## src/rtl/imem_arbiter_pkg.sv

```systemverilog
// Shared types and helpers for the instruction-memory arbiter.
package imem_pkg;

   localparam logic [31:0] NOP_INSTR = 32'h0000_0013;

   // Response owed in the cycle after a grant.
   typedef enum logic [2:0] {
      IDLE  = 3'd0,
      F_RD  = 3'd1,
      L_RD  = 3'd2,
      L_WR  = 3'd3,
      F_ERR = 3'd4,
      L_ERR = 3'd5
   } pend_t;

   function automatic logic addr_ok(input logic [31:0] addr, input int unsigned mem_words);
      return (addr[1:0] == 2'b00) && ({32'd0, addr} < (64'(mem_words) << 2));
   endfunction

endpackage

```

## src/rtl/imem_arbiter_if.sv

```systemverilog
// Fetch, loader and memory-side signals of the instruction-memory arbiter.
interface imem_arbiter_if #(parameter int AW = 9);
   logic          fetch_req_valid;
   logic          fetch_req_ready;
   logic [31:0]   fetch_addr;
   logic          fetch_flush;
   logic          fetch_rsp_valid;
   logic [31:0]   fetch_rsp_data;
   logic          fetch_rsp_err;

   logic          ld_req_valid;
   logic          ld_req_ready;
   logic          ld_we;
   logic [31:0]   ld_addr;
   logic [31:0]   ld_wdata;
   logic [3:0]    ld_wstrb;
   logic          ld_rsp_valid;
   logic [31:0]   ld_rsp_data;
   logic          ld_rsp_err;

   logic          mem_en;
   logic [3:0]    mem_we;
   logic [AW-1:0] mem_addr;
   logic [31:0]   mem_wdata;
   logic [31:0]   mem_rdata;

   modport slave (
      input  fetch_req_valid, fetch_addr, fetch_flush,
      input  ld_req_valid, ld_we, ld_addr, ld_wdata, ld_wstrb,
      input  mem_rdata,
      output fetch_req_ready, fetch_rsp_valid, fetch_rsp_data, fetch_rsp_err,
      output ld_req_ready, ld_rsp_valid, ld_rsp_data, ld_rsp_err,
      output mem_en, mem_we, mem_addr, mem_wdata
   );

   modport master (
      output fetch_req_valid, fetch_addr, fetch_flush,
      output ld_req_valid, ld_we, ld_addr, ld_wdata, ld_wstrb,
      output mem_rdata,
      input  fetch_req_ready, fetch_rsp_valid, fetch_rsp_data, fetch_rsp_err,
      input  ld_req_ready, ld_rsp_valid, ld_rsp_data, ld_rsp_err,
      input  mem_en, mem_we, mem_addr, mem_wdata
   );
endinterface

```

## src/rtl/imem_arbiter_starve_ctr.sv

```systemverilog
// Saturating count of cycles fetch has been refused; at_limit forces a fetch win.
module imem_starve_ctr #(
   parameter int STARVE_LIMIT = 4
) (
   input  logic clk,
   input  logic rst_n,
   input  logic inc,
   input  logic clr,
   output logic at_limit
);
   logic [3:0] cnt;

   assign at_limit = (cnt == 4'(STARVE_LIMIT));

   always_ff @(posedge clk or negedge rst_n) begin
      if (!rst_n)                cnt <= '0;
      else if (clr)              cnt <= '0;
      else if (inc && !at_limit) cnt <= cnt + 4'd1;
   end
endmodule

```

## src/rtl/imem_arbiter.sv

```systemverilog
// Arbitrates the single-port instruction memory between fetch and the loader;
// responses come one cycle after the grant, driven from the pending state.
module imem_arbiter
   import imem_pkg::*;
#(
   parameter  int MEM_WORDS    = 512,
   parameter  int STARVE_LIMIT = 4,
   localparam int AW           = $clog2(MEM_WORDS)
) (
   input logic           clk,
   input logic           rst_n,
   imem_arbiter_if.slave bus
);
   logic        f_ok, l_ok, at_limit, gnt_f, gnt_l;
   pend_t       pend, pend_nxt;
   logic [31:0] f_data_q, l_data_q;

   assign f_ok = addr_ok(bus.fetch_addr, MEM_WORDS);
   assign l_ok = addr_ok(bus.ld_addr, MEM_WORDS);

   // Grants are masked while reset is asserted so ready/mem_en sit at their reset values.
   assign gnt_f = rst_n && bus.fetch_req_valid && !bus.fetch_flush &&
                  (!bus.ld_req_valid || at_limit);
   assign gnt_l = rst_n && bus.ld_req_valid && !gnt_f;

   assign bus.fetch_req_ready = gnt_f;
   assign bus.ld_req_ready    = gnt_l;

   imem_starve_ctr #(.STARVE_LIMIT(STARVE_LIMIT)) u_starve (
      .clk      (clk),
      .rst_n    (rst_n),
      .inc      (bus.fetch_req_valid && !gnt_f && !bus.fetch_flush),
      .clr      (gnt_f),
      .at_limit (at_limit)
   );

   // Erroring requests are granted but never touch the memory.
   assign bus.mem_en    = (gnt_f && f_ok) || (gnt_l && l_ok);
   assign bus.mem_we    = (gnt_l && l_ok && bus.ld_we) ? bus.ld_wstrb : 4'b0000;
   assign bus.mem_addr  = gnt_f ? bus.fetch_addr[AW+1:2] : bus.ld_addr[AW+1:2];
   assign bus.mem_wdata = bus.ld_wdata;

   always_comb begin
      pend_nxt = IDLE;
      if (gnt_f)      pend_nxt = f_ok ? F_RD : F_ERR;
      else if (gnt_l) pend_nxt = !l_ok ? L_ERR : (bus.ld_we ? L_WR : L_RD);
   end

   always_ff @(posedge clk or negedge rst_n) begin
      if (!rst_n) pend <= IDLE;
      else        pend <= pend_nxt;
   end

   // Fetch response; a redirect in the response cycle kills the pulse only.
   assign bus.fetch_rsp_valid = ((pend == F_RD) || (pend == F_ERR)) && !bus.fetch_flush;
   assign bus.fetch_rsp_err   = bus.fetch_rsp_valid && (pend == F_ERR);
   assign bus.fetch_rsp_data  = (pend == F_RD)  ? bus.mem_rdata :
                                (pend == F_ERR) ? NOP_INSTR : f_data_q;

   assign bus.ld_rsp_valid = (pend == L_RD) || (pend == L_WR) || (pend == L_ERR);
   assign bus.ld_rsp_err   = (pend == L_ERR);
   assign bus.ld_rsp_data  = (pend == L_RD) ? bus.mem_rdata :
                             ((pend == L_WR) || (pend == L_ERR)) ? 32'd0 : l_data_q;

   // Data holders keep the last presented word while no response is due.
   always_ff @(posedge clk or negedge rst_n) begin
      if (!rst_n) begin
         f_data_q <= NOP_INSTR;
         l_data_q <= 32'd0;
      end else begin
         f_data_q <= bus.fetch_rsp_data;
         l_data_q <= bus.ld_rsp_data;
      end
   end
endmodule

```

## src/flat_wrapper.sv

```systemverilog
// flat-port wrapper written by rule: the top's interface ports become plain ports
module imem_arbiter_flat import imem_pkg::*;
#(
   parameter  int MEM_WORDS    = 512,
   parameter  int STARVE_LIMIT = 4,
   localparam int AW           = $clog2(MEM_WORDS)
)
  (clk, rst_n, bus_fetch_req_valid, bus_fetch_addr, bus_fetch_flush, bus_ld_req_valid, bus_ld_we, bus_ld_addr, bus_ld_wdata, bus_ld_wstrb, bus_mem_rdata, bus_fetch_req_ready, bus_fetch_rsp_valid, bus_fetch_rsp_data, bus_fetch_rsp_err, bus_ld_req_ready, bus_ld_rsp_valid, bus_ld_rsp_data, bus_ld_rsp_err, bus_mem_en, bus_mem_we, bus_mem_addr, bus_mem_wdata);
  imem_arbiter_if #(.AW((9))) bus_i ();
  input logic clk;
  input logic rst_n;
  input wire logic [$bits(bus_i.fetch_req_valid)-1:0] bus_fetch_req_valid;
  input wire logic [$bits(bus_i.fetch_addr)-1:0] bus_fetch_addr;
  input wire logic [$bits(bus_i.fetch_flush)-1:0] bus_fetch_flush;
  input wire logic [$bits(bus_i.ld_req_valid)-1:0] bus_ld_req_valid;
  input wire logic [$bits(bus_i.ld_we)-1:0] bus_ld_we;
  input wire logic [$bits(bus_i.ld_addr)-1:0] bus_ld_addr;
  input wire logic [$bits(bus_i.ld_wdata)-1:0] bus_ld_wdata;
  input wire logic [$bits(bus_i.ld_wstrb)-1:0] bus_ld_wstrb;
  input wire logic [$bits(bus_i.mem_rdata)-1:0] bus_mem_rdata;
  output wire logic [$bits(bus_i.fetch_req_ready)-1:0] bus_fetch_req_ready;
  output wire logic [$bits(bus_i.fetch_rsp_valid)-1:0] bus_fetch_rsp_valid;
  output wire logic [$bits(bus_i.fetch_rsp_data)-1:0] bus_fetch_rsp_data;
  output wire logic [$bits(bus_i.fetch_rsp_err)-1:0] bus_fetch_rsp_err;
  output wire logic [$bits(bus_i.ld_req_ready)-1:0] bus_ld_req_ready;
  output wire logic [$bits(bus_i.ld_rsp_valid)-1:0] bus_ld_rsp_valid;
  output wire logic [$bits(bus_i.ld_rsp_data)-1:0] bus_ld_rsp_data;
  output wire logic [$bits(bus_i.ld_rsp_err)-1:0] bus_ld_rsp_err;
  output wire logic [$bits(bus_i.mem_en)-1:0] bus_mem_en;
  output wire logic [$bits(bus_i.mem_we)-1:0] bus_mem_we;
  output wire logic [$bits(bus_i.mem_addr)-1:0] bus_mem_addr;
  output wire logic [$bits(bus_i.mem_wdata)-1:0] bus_mem_wdata;
  assign bus_i.fetch_req_valid = bus_fetch_req_valid;
  assign bus_i.fetch_addr = bus_fetch_addr;
  assign bus_i.fetch_flush = bus_fetch_flush;
  assign bus_i.ld_req_valid = bus_ld_req_valid;
  assign bus_i.ld_we = bus_ld_we;
  assign bus_i.ld_addr = bus_ld_addr;
  assign bus_i.ld_wdata = bus_ld_wdata;
  assign bus_i.ld_wstrb = bus_ld_wstrb;
  assign bus_i.mem_rdata = bus_mem_rdata;
  assign bus_fetch_req_ready = bus_i.fetch_req_ready;
  assign bus_fetch_rsp_valid = bus_i.fetch_rsp_valid;
  assign bus_fetch_rsp_data = bus_i.fetch_rsp_data;
  assign bus_fetch_rsp_err = bus_i.fetch_rsp_err;
  assign bus_ld_req_ready = bus_i.ld_req_ready;
  assign bus_ld_rsp_valid = bus_i.ld_rsp_valid;
  assign bus_ld_rsp_data = bus_i.ld_rsp_data;
  assign bus_ld_rsp_err = bus_i.ld_rsp_err;
  assign bus_mem_en = bus_i.mem_en;
  assign bus_mem_we = bus_i.mem_we;
  assign bus_mem_addr = bus_i.mem_addr;
  assign bus_mem_wdata = bus_i.mem_wdata;
  imem_arbiter #(.MEM_WORDS(MEM_WORDS), .STARVE_LIMIT(STARVE_LIMIT)) u_core (.clk(clk), .rst_n(rst_n), .bus(bus_i));
endmodule
```

## config.mk

```make
export PLATFORM = ihp-sg13g2
export DESIGN_NAME = imem_arbiter_flat
export DESIGN_NICKNAME = d
export VERILOG_FILES = /design/src/rtl/imem_arbiter_pkg.sv /design/src/rtl/imem_arbiter_if.sv /design/src/rtl/imem_arbiter_starve_ctr.sv /design/src/rtl/imem_arbiter.sv /design/src/flat_wrapper.sv
export SDC_FILE = /design/constraint.sdc
export NUM_CORES = 1
export LEC_CHECK = 0
export BUFFER_PORTS_ARGS = -buffer_cell sg13g2_buf_2
export CAP_MARGIN = 20
export CORE_AREA = 20 20 138 141
export CTS_CLUSTER_DIAMETER = 150
export DETAILED_ROUTE_END_ITERATION = 10
export DIE_AREA = 0 0 158 161
export GPL_ROUTABILITY_DRIVEN = 1
export PLACE_DENSITY = 0.81
export SETUP_SLACK_MARGIN = 0.4
export SYNTH_ARGS = -nofsm -noshare
export SYNTH_HDL_FRONTEND = slang
export SYNTH_SLANG_ARGS = --single-unit
```

## constraint.sdc

```tcl
create_clock -name clk -period 1.92 [get_ports clk]
set_input_delay 0.48 -clock clk [delete_from_list [all_inputs] [get_ports clk]]
set_output_delay 0.48 -clock clk [all_outputs]
set_load 0.005 [all_outputs]
```

**Word-level counts from Yosys, hierarchy flattened**

Cells that the tools add are included.

- Register bits: 71

- Eq/ne operators: 6
- Order comparisons: 2
- Muxes and demuxes: 13
- Reduce and logical (&&, ||, !) cells: 28
- Add/sub/neg operators: 1

Operator list:

| cell | number |
|---|---|
| two-way mux 32 bit | 4 |
| < comparator 32 x 12 -> 1 bit (second input constant) | 2 |
| logical AND 1 bit | 15 |
| two-way mux 3 bit | 4 |
| two-way mux 4 bit | 3 |
| two-way mux 9 bit | 1 |
| equality test 3 x 2 -> 1 bit (second input constant) | 2 |
| equality test 3 bit (second input constant) | 2 |
| logical OR 1 bit | 6 |
| adder 4 x 1 -> 4 bit (second input constant) | 1 |
| equality test 4 x 3 -> 1 bit (second input constant) | 1 |
| logical NOT 1 bit | 4 |
| logical NOT 2 bit | 2 |
| equality test 3 x 1 -> 1 bit (second input constant) | 1 |
| nonzero test 2 bit | 1 |
| two-way mux 1 bit | 1 |

**Logic depth before layout (Yosys ltp)**

Gate-level depths: netlist of the first run.

- Depth after elaboration: 9
- Mapped depth: 6

**Cells and area by module**

Synthesis of the first run repeated with hierarchy kept, for this count alone.

- Cells, all modules: 323
- Area, all modules: 5,722.0 um^2

Modules (own cells, without submodules):

| module | times used | area each (um^2) | cells an instance | seq. area each (um^2) |
|---|---|---|---|---|
| imem_arbiter | 1 | 5,377.3 | 304 | 3,282.2 |
| imem_starve_ctr | 1 | 344.7 | 19 | 196.0 |

**Worst setup path after synthesis of the first run**

OpenSTA, ideal clock, no wires.

- Path type: input -> output
- From: in bus_ld_addr[13]
- To: out bus_mem_we[0]
- Data required time: 1.440 ns
- Buffers on the path: 1
- Arrival: 1.163 ns
- Stages on the path: 5
- Path slack: 0.277 ns
- Path through: nor4_2 > and4_1 > and4_1 > buf_4 > and3_1

- Cells in the longest elaborated chain, start to end: 5

Ends and longest elaborated chain:

| what | line | text |
|---|---|---|
| start: declaration | flat_wrapper.sv:17 | `input wire logic [$bits(bus_i.ld_addr)-1:0] bus_ld_addr;` |
| < comparator 32 x 12 -> 1 bit | imem_arbiter_pkg.sv:17 | `return (addr[1:0] == 2'b00) && ({32'd0, addr} < (64'(mem_words) << 2));` |
| logical AND 1 bit | imem_arbiter_pkg.sv:17 |  |
| logical AND 1 bit (2 in series) | imem_arbiter.sv:39 | `assign bus.mem_we = (gnt_l && l_ok && bus.ld_we) ? bus.ld_wstrb : 4'b0000;` |
| two-way mux 4 bit | imem_arbiter.sv:39 |  |
| end: declaration | flat_wrapper.sv:30 | `output wire logic [$bits(bus_i.mem_we)-1:0] bus_mem_we;` |

No other way between the ends.

**Final worst setup path of the first run**

- From: reg u_core.pend[2]
- To: reg u_core.f_data_q[19]

- Cells in the longest elaborated chain, start to end: 3
- Elaborated cells between the ends (all ways): 4

Ends and longest elaborated chain:

| what | line | text |
|---|---|---|
| start: declaration | imem_arbiter.sv:15 | `pend_t pend, pend_nxt;` |
| start signal: assignment | imem_arbiter.sv:51 | `else pend <= pend_nxt;` |
| equality test 3 bit | imem_arbiter.sv:58 | `(pend == F_ERR) ? NOP_INSTR : f_data_q;` |
| two-way mux 32 bit | imem_arbiter.sv:58 |  |
| two-way mux 32 bit (*) | imem_arbiter.sv:57 | `assign bus.fetch_rsp_data = (pend == F_RD) ? bus.mem_rdata :` |
| end signal: assignment | imem_arbiter.sv:71 | `f_data_q <= bus.fetch_rsp_data;` |
| end: declaration | imem_arbiter.sv:16 | `logic [31:0] f_data_q, l_data_q;` |

Every way passes the cells marked *; elsewhere a longest branch is shown, timed or not.
A chain may end at the register's enable or synchronous reset.

==> results of run 1 <==
power groups by stage:
stage / combinational (mW) / sequential (mW) / clock (mW)
global route: 1.26 / 2.25 / 1.21
detailed placement: 0.407 / 2.25 / 0
global placement: 0.394 / 2.24 / 0
floorplan: 0.175 / 2.24 / 0
finish: 1.22 / 2.25 / 1.17
CTS: 0.742 / 2.22 / 1.08
logic make-up (layout without fill, tap and decap cells):
logic type      after synthesis  after routing  synth area share
simple gates                 49             49            0.0912
buf+inv                     121            749             0.134
mux                           9              9            0.0281
compound gates               74             74             0.140
xor+xnor                      3              3           0.00750
flops                        71             71             0.599
final cells by class:
class / instances / area [µm²] / share of cell area
timing repair buffer: 650 / 6670 / 0.527
sequential: 71 / 3490 / 0.275
multi-input combinational: 135 / 1630 / 0.129
inverter: 73 / 430 / 0.0340
clock buffer: 17 / 392 / 0.0310
clock inverter: 9 / 49.0 / 0.00387
worst max-delay path, stage by stage (launching register included):
cell and delay (ps):
dfrbpq_2 220, xor2_1 170, nand2b_1 150, buf_2 130
buf_8 90, buf_16 80, buf_1 70, a22oi_1 80
inv_1 60, buf_1 80, buf_1 70, buf_1 80
buf_1 70, buf_1 70, buf_1 80, buf_1 80
buf_1 80, buf_2 80, buf_1 70, buf_1 80
buf_1 90, buf_1 100
cell usage after synthesis, drive strengths merged:
| master | instances | area (µm²) |
|---|---|---|
| dfrbpq | 71 | 3480 |
| xnor2 | 2 | 29.0 |
| a21oi | 2 | 23.6 |
| or2 | 1 | 9.07 |
| nand4 | 3 | 32.7 |
| xor2 | 1 | 14.5 |
| and4 | 2 | 29.0 |
| nor2 | 5 | 36.3 |
| nor2b | 5 | 49.0 |
| nand3 | 2 | 18.1 |
| nand3b | 1 | 12.7 |
| and3 | 5 | 63.5 |
| o21ai | 2 | 18.1 |
| a22oi | 64 | 694 |
| nor4 | 13 | 174 |
| a21o | 4 | 50.8 |
| and2 | 4 | 36.3 |
| nor3 | 2 | 18.1 |
| a221oi | 2 | 29.0 |
| inv | 73 | 397 |
| nand2 | 4 | 32.7 |
| nand2b | 2 | 18.1 |
| mux2 | 9 | 163 |
| buf | 48 | 379 |
worst max path at each step:
stage	start	end	slack, ps	cells after the start
2_1_floorplan	bus_fetch_req_valid	bus_mem_addr[4]	300	5
3_3_place_gp	bus_ld_addr[14]	bus_mem_we[0]	170	6
3_5_place_dp	bus_ld_addr[23]	bus_mem_we[1]	100	6
4_1_cts	bus_ld_addr[13]	bus_mem_we[2]	150	6
5_1_grt	u_core.pend[2]	u_core.f_data_q[19]	-340	21
6_report	u_core.pend[2]	u_core.f_data_q[19]	-270	21
metal layers:
| layer | part of all wire | up-vias |
|---|---|---|
| Metal5 | 0.0051 | - |
| Metal4 | 0.20 | 47 |
| Metal3 | 0.39 | 840 |
| Metal2 | 0.41 | 2842 |
| Metal1 | - | 2397 |
cells in the final DEF, fill, tap and decap left out, types with 4 or more instances in the layout:
cell type,n
mux2_1,9
dfrbpq_1,66
a22oi_1,64
and3_1,5
nor2b_2,4
inv_1,70
nor4_2,7
buf_1,312
buf_16,18
nor4_1,6
buf_4,4
dfrbpq_2,5
inv_2,11
buf_8,62
a21o_1,4
buf_2,271
metrics by stage:
stage,cells,setup WS [ps],power (mW),instance area (µm²)
after floorplan,327,303,2.41,5830
after global placement,501,166,2.64,7430
after detailed placement,501,103,2.66,7430
after CTS,888,153,4.04,11100
after global routing,955,-336,4.73,12700
final,955,-270,4.64,12700
flip-flops by register name (all words and copies together), names as in the netlist:
signal	cells
u_core.l_data_q	32
u_core.u_starve.cnt	4
u_core.pend	3
u_core.f_data_q	32
what timing repair did:
action,CTS,global route
hold endpoints to repair,0,0
setup endpoints to repair,82,107
setup buffers,361,67
pin swaps,64,57
gates resized for setup,82,175
==> run summary, run 1 <==
CTS max path bufs: 2
CTS root buffer: buf_4
Core area: 13800 µm²
Hold Vio Cnt, Final: 0
Gp weighted congestion: 0.622
WL Metal2: 15200 µm
Share of layout cells above drive strength 1: 0.409
Largest net degree at the start of global routing: 17
GR Overflow Total: 0
Area added between synthesis and finish: 118%
Flop pwr share: 0.484
Failing checks: fanout limit, setup timing
Hold buffers post-CTS: 0
Max VDD drop: 10.0 mV
Setup crit start kind: register
Clock power frac: 0.253
Die Width: 158 µm
CTS tree: built
CTS buffer count: 17
Net Sw Frac: 0.244
CTS sink count: 71
Worst setup margin: -270 ps
Antenna diodes: 0
Total global-route track usage: 0.146
Post-synthesis cell area: 5810 µm²
Worst clock skew: 13.1 ps
Slew Limit Fails: 0
Min-delay src: u_core.f_data_q[22]
Tapcell count: 0
Die footprint: 25400 µm²
Max FO, Critical Path: 8
IO Pins: 254
Setup TNS: -5440 ps
R2R Path Start: u_core.pend[2]
R2r worst-path depth: 21
Critical path type: reg2reg
Leak: 249 nW
Syn. warnings: 1
Worst-Margin Slew: 321 ps
Worst-path clk slew: 40 ps
Required time worst endpoint: 2140 ps
Avg WL per Cell: 38.5 µm
Grt Metal4 use: 0.0389
R2r setup slk: -270 ps
Min Clock Period, post-route: 2190 ps
Hold Crit Class: reg2reg
Syn Nets: 465
Cell row count: 31
DR vias/cell: 6.41
Fin util: 0.919
RSZ-0062 raised after global routing: true
DR pass1 iterations: 7
Worst R2R End: u_core.f_data_q[19]
Crit path DAT: 2410 ps
DP HPWL: 13300 µm
Worst hold path cell count: 2
Via Count: 6126
Register area share after synthesis: 0.599
Max-fanout violation count: 1
Metal2 Track Usage GR: 0.372
Status: finished, violations left
Internal power: 3.51 mW
Fillers: 277
Worst Hold Path EP: u_core.f_data_q[22]
CTS H-tree lvls: 4
Synth cell types: 31
Vias in the first global route: 5034
Starting Density: 0.422
# nets final: 1086
Max cap viols: 0
Period utilization: 1.14
Post-Synthesis Cells: 327
Port bufs: 189
Detail Route Antenna Nets: 0
Routed wl Metal4: 7190 µm
Crit. End Element: register
Slew headroom: 0.872
Metal3 Track Usage GR: 0.195
Hold WS: 337 ps
Die H: 161 µm
Gate power share: 0.263
Global-route wire length before repair: 39900 µm
Power Dens Cells: 367 nW/µm²
Switching Power: 1.13 mW
Initial antenna violation count: 0
Final WL: 36800 µm
DRT iter0 DRCs: 956
Number of synthesized register bits: 71
Syn avg cell area: 17.8 µm²
Fmax: 457 MHz
Finish-stage setup viols: 63
Gr busiest metal: Metal2
Routed Metal3 length: 14200 µm
Drt drc: 0
Clock Latency Late Sink: 350 ps
(Power assumes the default switching activity.)
==> inputs of run 2 (changes only) <==
- ABC_AREA: default -> 1
- CORE_AREA: 20 20 138 141 -> 20 20 142 145
- DIE_AREA: 0 0 158 161 -> 0 0 162 165
- PLACE_DENSITY: 0.81 -> 0.8
==> run 2 against run 1 <==
The flow finishes with violations (fanout limit). Clock skew fell by 10 ps. Die area rose by 5.1%. Synthesized cell count rose by 29%. Fmax rose by 16%. Count of clock-buffer cells in the layout did not move. Critical path depth fell by 1. Sequential cell count did not move. Final cell count fell by 15%. Core utilization fell by 21 points. Worst hold slack got worse by 42 ps.
==> run summary, run 2 <==
Status: finished, violations left
Failing checks: fanout limit
Setup crit start kind: register
Max FO, Critical Path: 8 (unchanged)
Worst clock skew: 2.67 ps (-10.4 ps)
Largest net degree at the start of global routing: 17 (unchanged)
Post-synthesis simple-gate area fraction: 0.175 (+0.0843)
Internal power: 3.32 mW (-5.5%)
Cell taking the most area after synthesis: dfrbpq_1
Leak: 362 nW (+45%)
Largest family of logic cells by synthesized area: simple AND/OR/NAND/NOR gates
Power Dens Cells: 395 nW/µm² (+7.7%)
Synth top area share: 0.548 (-0.0511)
CTS buffer count: 17 (unchanged)
Die Width: 162 µm (+2.5%)
Fillers: 661 (+140%)
Max VDD drop: 8.31 mV (-17%)
R2r worst-path depth: 20 (-4.8%)
Initial antenna violation count: 0 (unchanged)
CTS sink count: 71 (unchanged)
CTS max path bufs: 2 (unchanged)
Cell row count: 32 (+3.2%)
Max-fanout violation count: 1 (unchanged)
Min Clock Period, post-route: 1880 ps (-307 ps)
Commonest non-fill, non-tap cell in the layout: buf_2
Slew Limit Fails: 0 (unchanged)
Synth cell types: 23 (-26%)
Port bufs: 189 (unchanged)
Drt drc: 0 (unchanged)
Synth top cells by count: nand2_1 (88), inv_1 (78), dfrbpq_1 (71)
Count leader, synth: nand2_1
Avg WL per Cell: 25.2 µm (-35%)
Antenna diodes: 0 (unchanged)
IO Pins: 254 (unchanged)
Worst hold path cell count: 1 (-1)
CTS H-tree lvls: 4 (unchanged)
Max cap viols: 0 (unchanged)
Switching Power: 0.821 mW (-28%)
Gate power share: 0.196 (-0.067)
Post-synthesis cell area: 6350 µm² (+9.3%)
R2R Path Start: u_core.pend[2]
Syn. warnings: 1 (unchanged)
Total global-route track usage: 0.0988 (-0.0474)
Clock Latency Late Sink: 330 ps (-20 ps)
Core area: 14700 µm² (+6.6%)
Layout Cells excl Fill: 814 (-15%)
Die footprint: 26700 µm² (+5.1%)
Syn avg cell area: 15.1 µm² (-15%)
Crit path DAT: 2100 ps (-310 ps)
Ys flop type: dfrbpq_1
Required time worst endpoint: 2140 ps (about the same)
Worst-Margin Slew: 253 ps (-68.4 ps)
GR Overflow Total: 0 (unchanged)
Detail Route Antenna Nets: 0 (unchanged)
Mux contribution to synthesized area: 0.0257 (-0.00240)
DRT iter0 DRCs: 269 (-72%)
Slew headroom: 0.899 (+0.0273)
Flop pwr share: 0.548 (+0.064)
RSZ-0062 raised after global routing: true
Critical path type: reg2reg
Finish-stage setup viols: 0 (-100%)
Setup TNS: 0 ps (+5440 ps)
Share of layout cells above drive strength 1: 0.371 (-0.0384)
DR vias/cell: 5.07 (-21%)
CTS tree: built
Compound-cell area share of the yosys netlist: 0.103 (-0.0373)
Most frequent cells in the layout: buf_2 (210), buf_1 (169), inv_1 (83)
Clock power frac: 0.256 (+0.003)
Worst R2R End: u_core.f_data_q[5]
Dpl cells: 604 (+21%)
Hold Vio Cnt, Final: 0 (unchanged)
DR pass1 iterations: 4 (-3)
Period utilization: 0.981 (-0.160)
Starting Density: 0.432 (+0.0106)
Worst-path clk slew: 40 ps (about the same)
Min-delay src: u_core.u_starve.cnt[0]
Crit. End Element: register
DP HPWL: 13800 µm (+3.8%)
Register area share after synthesis: 0.548 (-0.0511)
R2r setup slk: 40 ps (+310 ps)
Xor and xnor area share after synthesis: 0.00457 (-0.00293)
Number of synthesized register bits: 71 (unchanged)
Syn Nets: 559 (+20%)
# nets final: 945 (-13%)
Vias in the first global route: 4035 (-20%)
Ranking of synthesized cells by area: dfrbpq_1 (55%), nand2_1 (10%), o21ai_1 (9.6%), inv_1 (6.7%), buf_1 (3.7%)
Die H: 165 µm (+2.5%)
Final WL: 20500 µm (-44%)
Worst Hold Path EP: u_core.u_starve.cnt[0]
Overall power: 4.14 mW (-11%)
Post-Synthesis Cells: 421 (+29%)
Tapcell count: 0 (unchanged)
Gp weighted congestion: 0.617 (-0.69%)
CTS root buffer: buf_4
Net Sw Frac: 0.198 (-0.0457)
Global-route wire length before repair: 28800 µm (-28%)
Fin util: 0.713 (-0.205)
Biggest regs: u_core.f_data_q x32, u_core.l_data_q x32, u_core.u_starve.cnt x4
Area added between synthesis and finish: 65.1%
Via Count: 4129 (-33%)
Fmax: 531 MHz (+16%)
Hold Crit Class: reg2reg
-- run 2: cell count changes after synthesis, sizes merged, moves of 3 or more --
cell	before	now
a21o	4	0
a22oi	64	3
and2	4	1
and3	5	0
buf	48	45
inv	73	82
nand2	4	93
nand4	3	0
nor2	5	34
nor4	13	0
o21ai	2	67
-- run 2: critical path: stages (launching register included) --
cell and delay (ps):
dfrbpq_2 200, inv_4 30, buf_1 70, nand2_2 60, nand2_2 100, buf_16 120
buf_16 80, o21ai_1 140, buf_1 120, buf_1 90, buf_1 80, buf_1 60
buf_1 60, buf_1 60, buf_1 70, buf_1 70, buf_1 80, buf_2 80
buf_1 70, buf_1 80, buf_1 70
-- run 2: layout make-up --
class / count / area, µm² / share of cell area
repair buffers: 412 / 4070 / 0.388
flip-flops and latches: 71 / 3490 / 0.333
multi-input cells: 223 / 2000 / 0.191
inverters: 82 / 486 / 0.0464
clock buffers: 17 / 392 / 0.0374
clock inverters: 9 / 49.0 / 0.00467
-- run 2: logic make-up (layout without fill, tap and decap cells) --
logic type,count (synthesis),count (layout)
compound gates,71,71
xor+xnor,2,2
mux,9,9
simple gates,141,141
flops,71,71
buf+inv,127,520
-- run 2: repair_timing --
item,in CTS,in global routing
setup endpoints to repair,81,100
setup buffers,145,39
resized for setup,92,28
hold buffers,0,0
pin swaps,48,50
-- run 2: how the worst max path moves through the flow --
stage | slack [ps] | startpoint | endpoint | depth (start not counted)
5_1_grt | -50 | u_core.pend[2] | u_core.f_data_q[5] | 20
6_report | 40 | u_core.pend[2] | u_core.f_data_q[5] | 20
2_1_floorplan | 460 | bus_fetch_req_valid | bus_mem_addr[0] | 6
4_1_cts | 230 | bus_ld_addr[15] | bus_mem_we[1] | 10
3_3_place_gp | 110 | rst_n | u_core.f_data_q[13] | 6
3_5_place_dp | 80 | rst_n | u_core.f_data_q[20] | 6
-- run 2: power by group through the flow --
| stage | clock [mW] | combinational [mW] | sequential (mW) |
|---|---|---|---|
| global route | 1.13 | 0.879 | 2.28 |
| floorplan | 0 | 0.235 | 2.27 |
| finish | 1.06 | 0.810 | 2.27 |
| CTS | 1.06 | 0.707 | 2.27 |
| detailed placement | 0 | 0.485 | 2.28 |
| global placement | 0 | 0.469 | 2.28 |
-- run 2: metal layers --
metal	up-vias	GRT usage	routed length, µm
Metal4	0	0.0133	1230
Metal5	-	0	0
Metal2	1844	0.261	11100
Metal3	199	0.139	8110
Metal1	2086	-	-
-- run 2: through the flow --
step           setup WS, ps  hold slack [ps]  cell area (µm²)
2_1_floorplan           461              288             6350
3_3_place_gp            111              295             7900
3_5_place_dp           79.0              297             7900
4_1_cts                 230              307            10100
5_1_grt               -51.4              314            10500
6_report               37.2              295            10500
==> inputs of run 3 (changes only) <==
- SETUP_SLACK_MARGIN: 0.4 -> default
==> run 3 against run 2 <==
Die area unchanged. The run still ends with fanout limit unresolved. Total power shrank 8.2%. Count of clock-buffer cells in the layout unchanged. Clock power about the same. Largest cell class is now flip-flops and latches. Sequential share of layout area increased by 8.2 points.
==> run summary, run 3 (same netlist as run 2, synthesis figures left out) <==
Gate power share: 0.128 (-0.068)
Starting Density: 0.432 (unchanged)
Biggest regs: u_core.f_data_q x32, u_core.l_data_q x32, u_core.u_starve.cnt x4
Dpl cells: 604 (unchanged)
DP HPWL: 13800 µm (unchanged)
Crit path DAT: 1300 ps (-800 ps)
CTS root buffer: buf_4
Hold Crit Class: reg2reg
Power Dens Cells: 453 nW/µm² (+15%)
Die footprint: 26700 µm² (unchanged)
Global-route wire length before repair: 24000 µm (-17%)
Drt drc: 0 (unchanged)
Antenna diodes: 0 (unchanged)
CTS H-tree lvls: 4 (unchanged)
Fillers: 831 (+26%)
Setup crit start kind: register
Die Width: 162 µm (unchanged)
Clock Latency Late Sink: 330 ps (about the same)
Internal power: 3.10 mW (-6.7%)
Detail Route Antenna Nets: 0 (unchanged)
CTS tree: built
Gp weighted congestion: 0.617 (unchanged)
Finish-stage setup viols: 0 (unchanged)
Required time worst endpoint: 1440 ps (-700 ps)
Crit. End Element: output pin
Layout Cells excl Fill: 632 (-22%)
CTS buffer count: 17 (unchanged)
Commonest non-fill, non-tap cell in the layout: buf_2
CTS sink count: 71 (unchanged)
Gr busiest metal: Metal2
Status: finished, violations left
Cell row count: 32 (unchanged)
Max cap viols: 0 (unchanged)
Failing checks: fanout limit
Area added between synthesis and finish: 32.2%
Most frequent cells in the layout: buf_2 (196), nand2_1 (88), inv_1 (87)
DR pass1 iterations: 4 (unchanged)
DRT iter0 DRCs: 119 (-56%)
Leak: 443 nW (+22%)
Setup TNS: 0 ps (unchanged)
Port bufs: 189 (unchanged)
Worst path slowest cell: dfrbpq_1
Reg area: 3480 µm² (-0.26%)
Max VDD drop: 8.52 mV (+2.5%)
IO Pins: 254 (unchanged)
Max FO, Critical Path: 8 (unchanged)
Die H: 165 µm (unchanged)
Final WL: 16600 µm (-19%)
Via Count: 3249 (-21%)
Min Clock Period, post-route: 1780 ps (-97.9 ps)
Total global-route track usage: 0.0828 (-0.0160)
Period utilization: 0.930 (-0.0510)
Clock power frac: 0.276 (+0.020)
Worst-path clk slew: 30 ps (about the same)
Tapcell count: 0 (unchanged)
Vias in the first global route: 3400 (-16%)
Worst clock skew: 3.57 ps (+0.892 ps)
Metal2 Track Usage GR: 0.204 (-0.0567)
Slew headroom: 0.908 (+0.00884)
# nets final: 763 (-19%)
Net Sw Frac: 0.185 (-0.0135)
Core area: 14700 µm² (unchanged)
CTS max path bufs: 2 (unchanged)
Initial antenna violation count: 0 (unchanged)
Hold Vio Cnt, Final: 0 (unchanged)
GR Overflow Total: 0 (unchanged)
Worst-Margin Slew: 231 ps (-22.2 ps)
Avg WL per Cell: 26.2 µm (+4.3%)
Cell mode on critical path: buf_2
RSZ-0062 raised after global routing: true
Worst-path cell chain: inv_1, nor2_1, nand2_1, nand2_2, buf_4, buf_2, o21ai_1, buf_2
Critical path type: reg2out
Flop pwr share: 0.596 (+0.048)
CP peak stage delay: 190 ps (about the same)
Slew Limit Fails: 0 (unchanged)
Share of layout cells above drive strength 1: 0.377 (+0.00557)
Largest net degree at the start of global routing: 17 (unchanged)
DR vias/cell: 5.14 (+1.3%)
Fmax: 560 MHz (+5.5%)
Fin util: 0.571 (-0.142)
Switching Power: 0.702 mW (-15%)
Footprint of the multi-input gates: 1960 µm² (-1.9%)
Max-fanout violation count: 1 (unchanged)
Grt Metal4 use: 0.00542 (-0.00787)
Metal3 Track Usage GR: 0.132 (-0.00758)
==> run 3: worst max-delay path: cells and delay by family, from the launching register on <==
kind	cells	cell delay [ps]
buf+inv	4	430
simple gates	3	250
flops	1	190
compound gates	1	110
==> run 3: layout make-up <==
type,instances,share of cell area
Multi-Input combinational cell,223,0.234
Clock inverter,9,0.00584
Sequential cell,71,0.414
Inverter,82,0.0545
Timing Repair Buffer,230,0.245
Clock buffer,17,0.0467
==> run 3: per-stage QoR <==
| step | hold WS [ps] | worst slack, ps | cell area [µm²] | total power, mW |
|---|---|---|---|---|
| final | 305 | 135 | 8390 | 3.80 |
| after detailed placement | 297 | 79.0 | 7900 | 2.77 |
| after global routing | 318 | -16.2 | 8390 | 3.94 |
| after floorplan | 288 | 461 | 6350 | 2.51 |
| after CTS | 309 | 15.5 | 8340 | 3.82 |
| after global placement | 295 | 111 | 7900 | 2.75 |
==> run 3: what timing repair did <==
action	in CTS	in global routing
setup buffers	0	2
gates resized for setup	1	8
pin swaps	0	1
hold endpoints to repair	0	0
hold buffers	0	0
setup endpoints to repair	1	40
==> run 3: power by group through the flow <==
stage / clock, mW / combinational [mW] / sequential (mW)
after floorplan: 0 / 0.235 / 2.27
after CTS: 1.06 / 0.489 / 2.26
after global routing: 1.13 / 0.542 / 2.27
after global placement: 0 / 0.469 / 2.28
after detailed placement: 0 / 0.485 / 2.28
final: 1.05 / 0.486 / 2.27
==> run 3: worst paths after layout <==
kind	start	end	slack (ps)	cells after the start
max in group asynchronous	rst_n	u_core.f_data_q[20]	420	6
max reg2reg	u_core.pend[0]	u_core.f_data_q[21]	910	7
min reg2reg	u_core.f_data_q[17]	u_core.f_data_q[17]	310	2
min	u_core.f_data_q[17]	u_core.f_data_q[17]	310	2
min in group asynchronous	rst_n	u_core.l_data_q[30]	560	2
max	u_core.pend[0]	bus_fetch_rsp_data[21]	140	8
==> run 3: per-layer routing <==
metal / up-vias / routed length, µm
Metal3: 78 / 7380
Metal4: 0 / 450
Metal2: 1451 / 8740
Metal5: - / 0
Metal1: 1720 / -
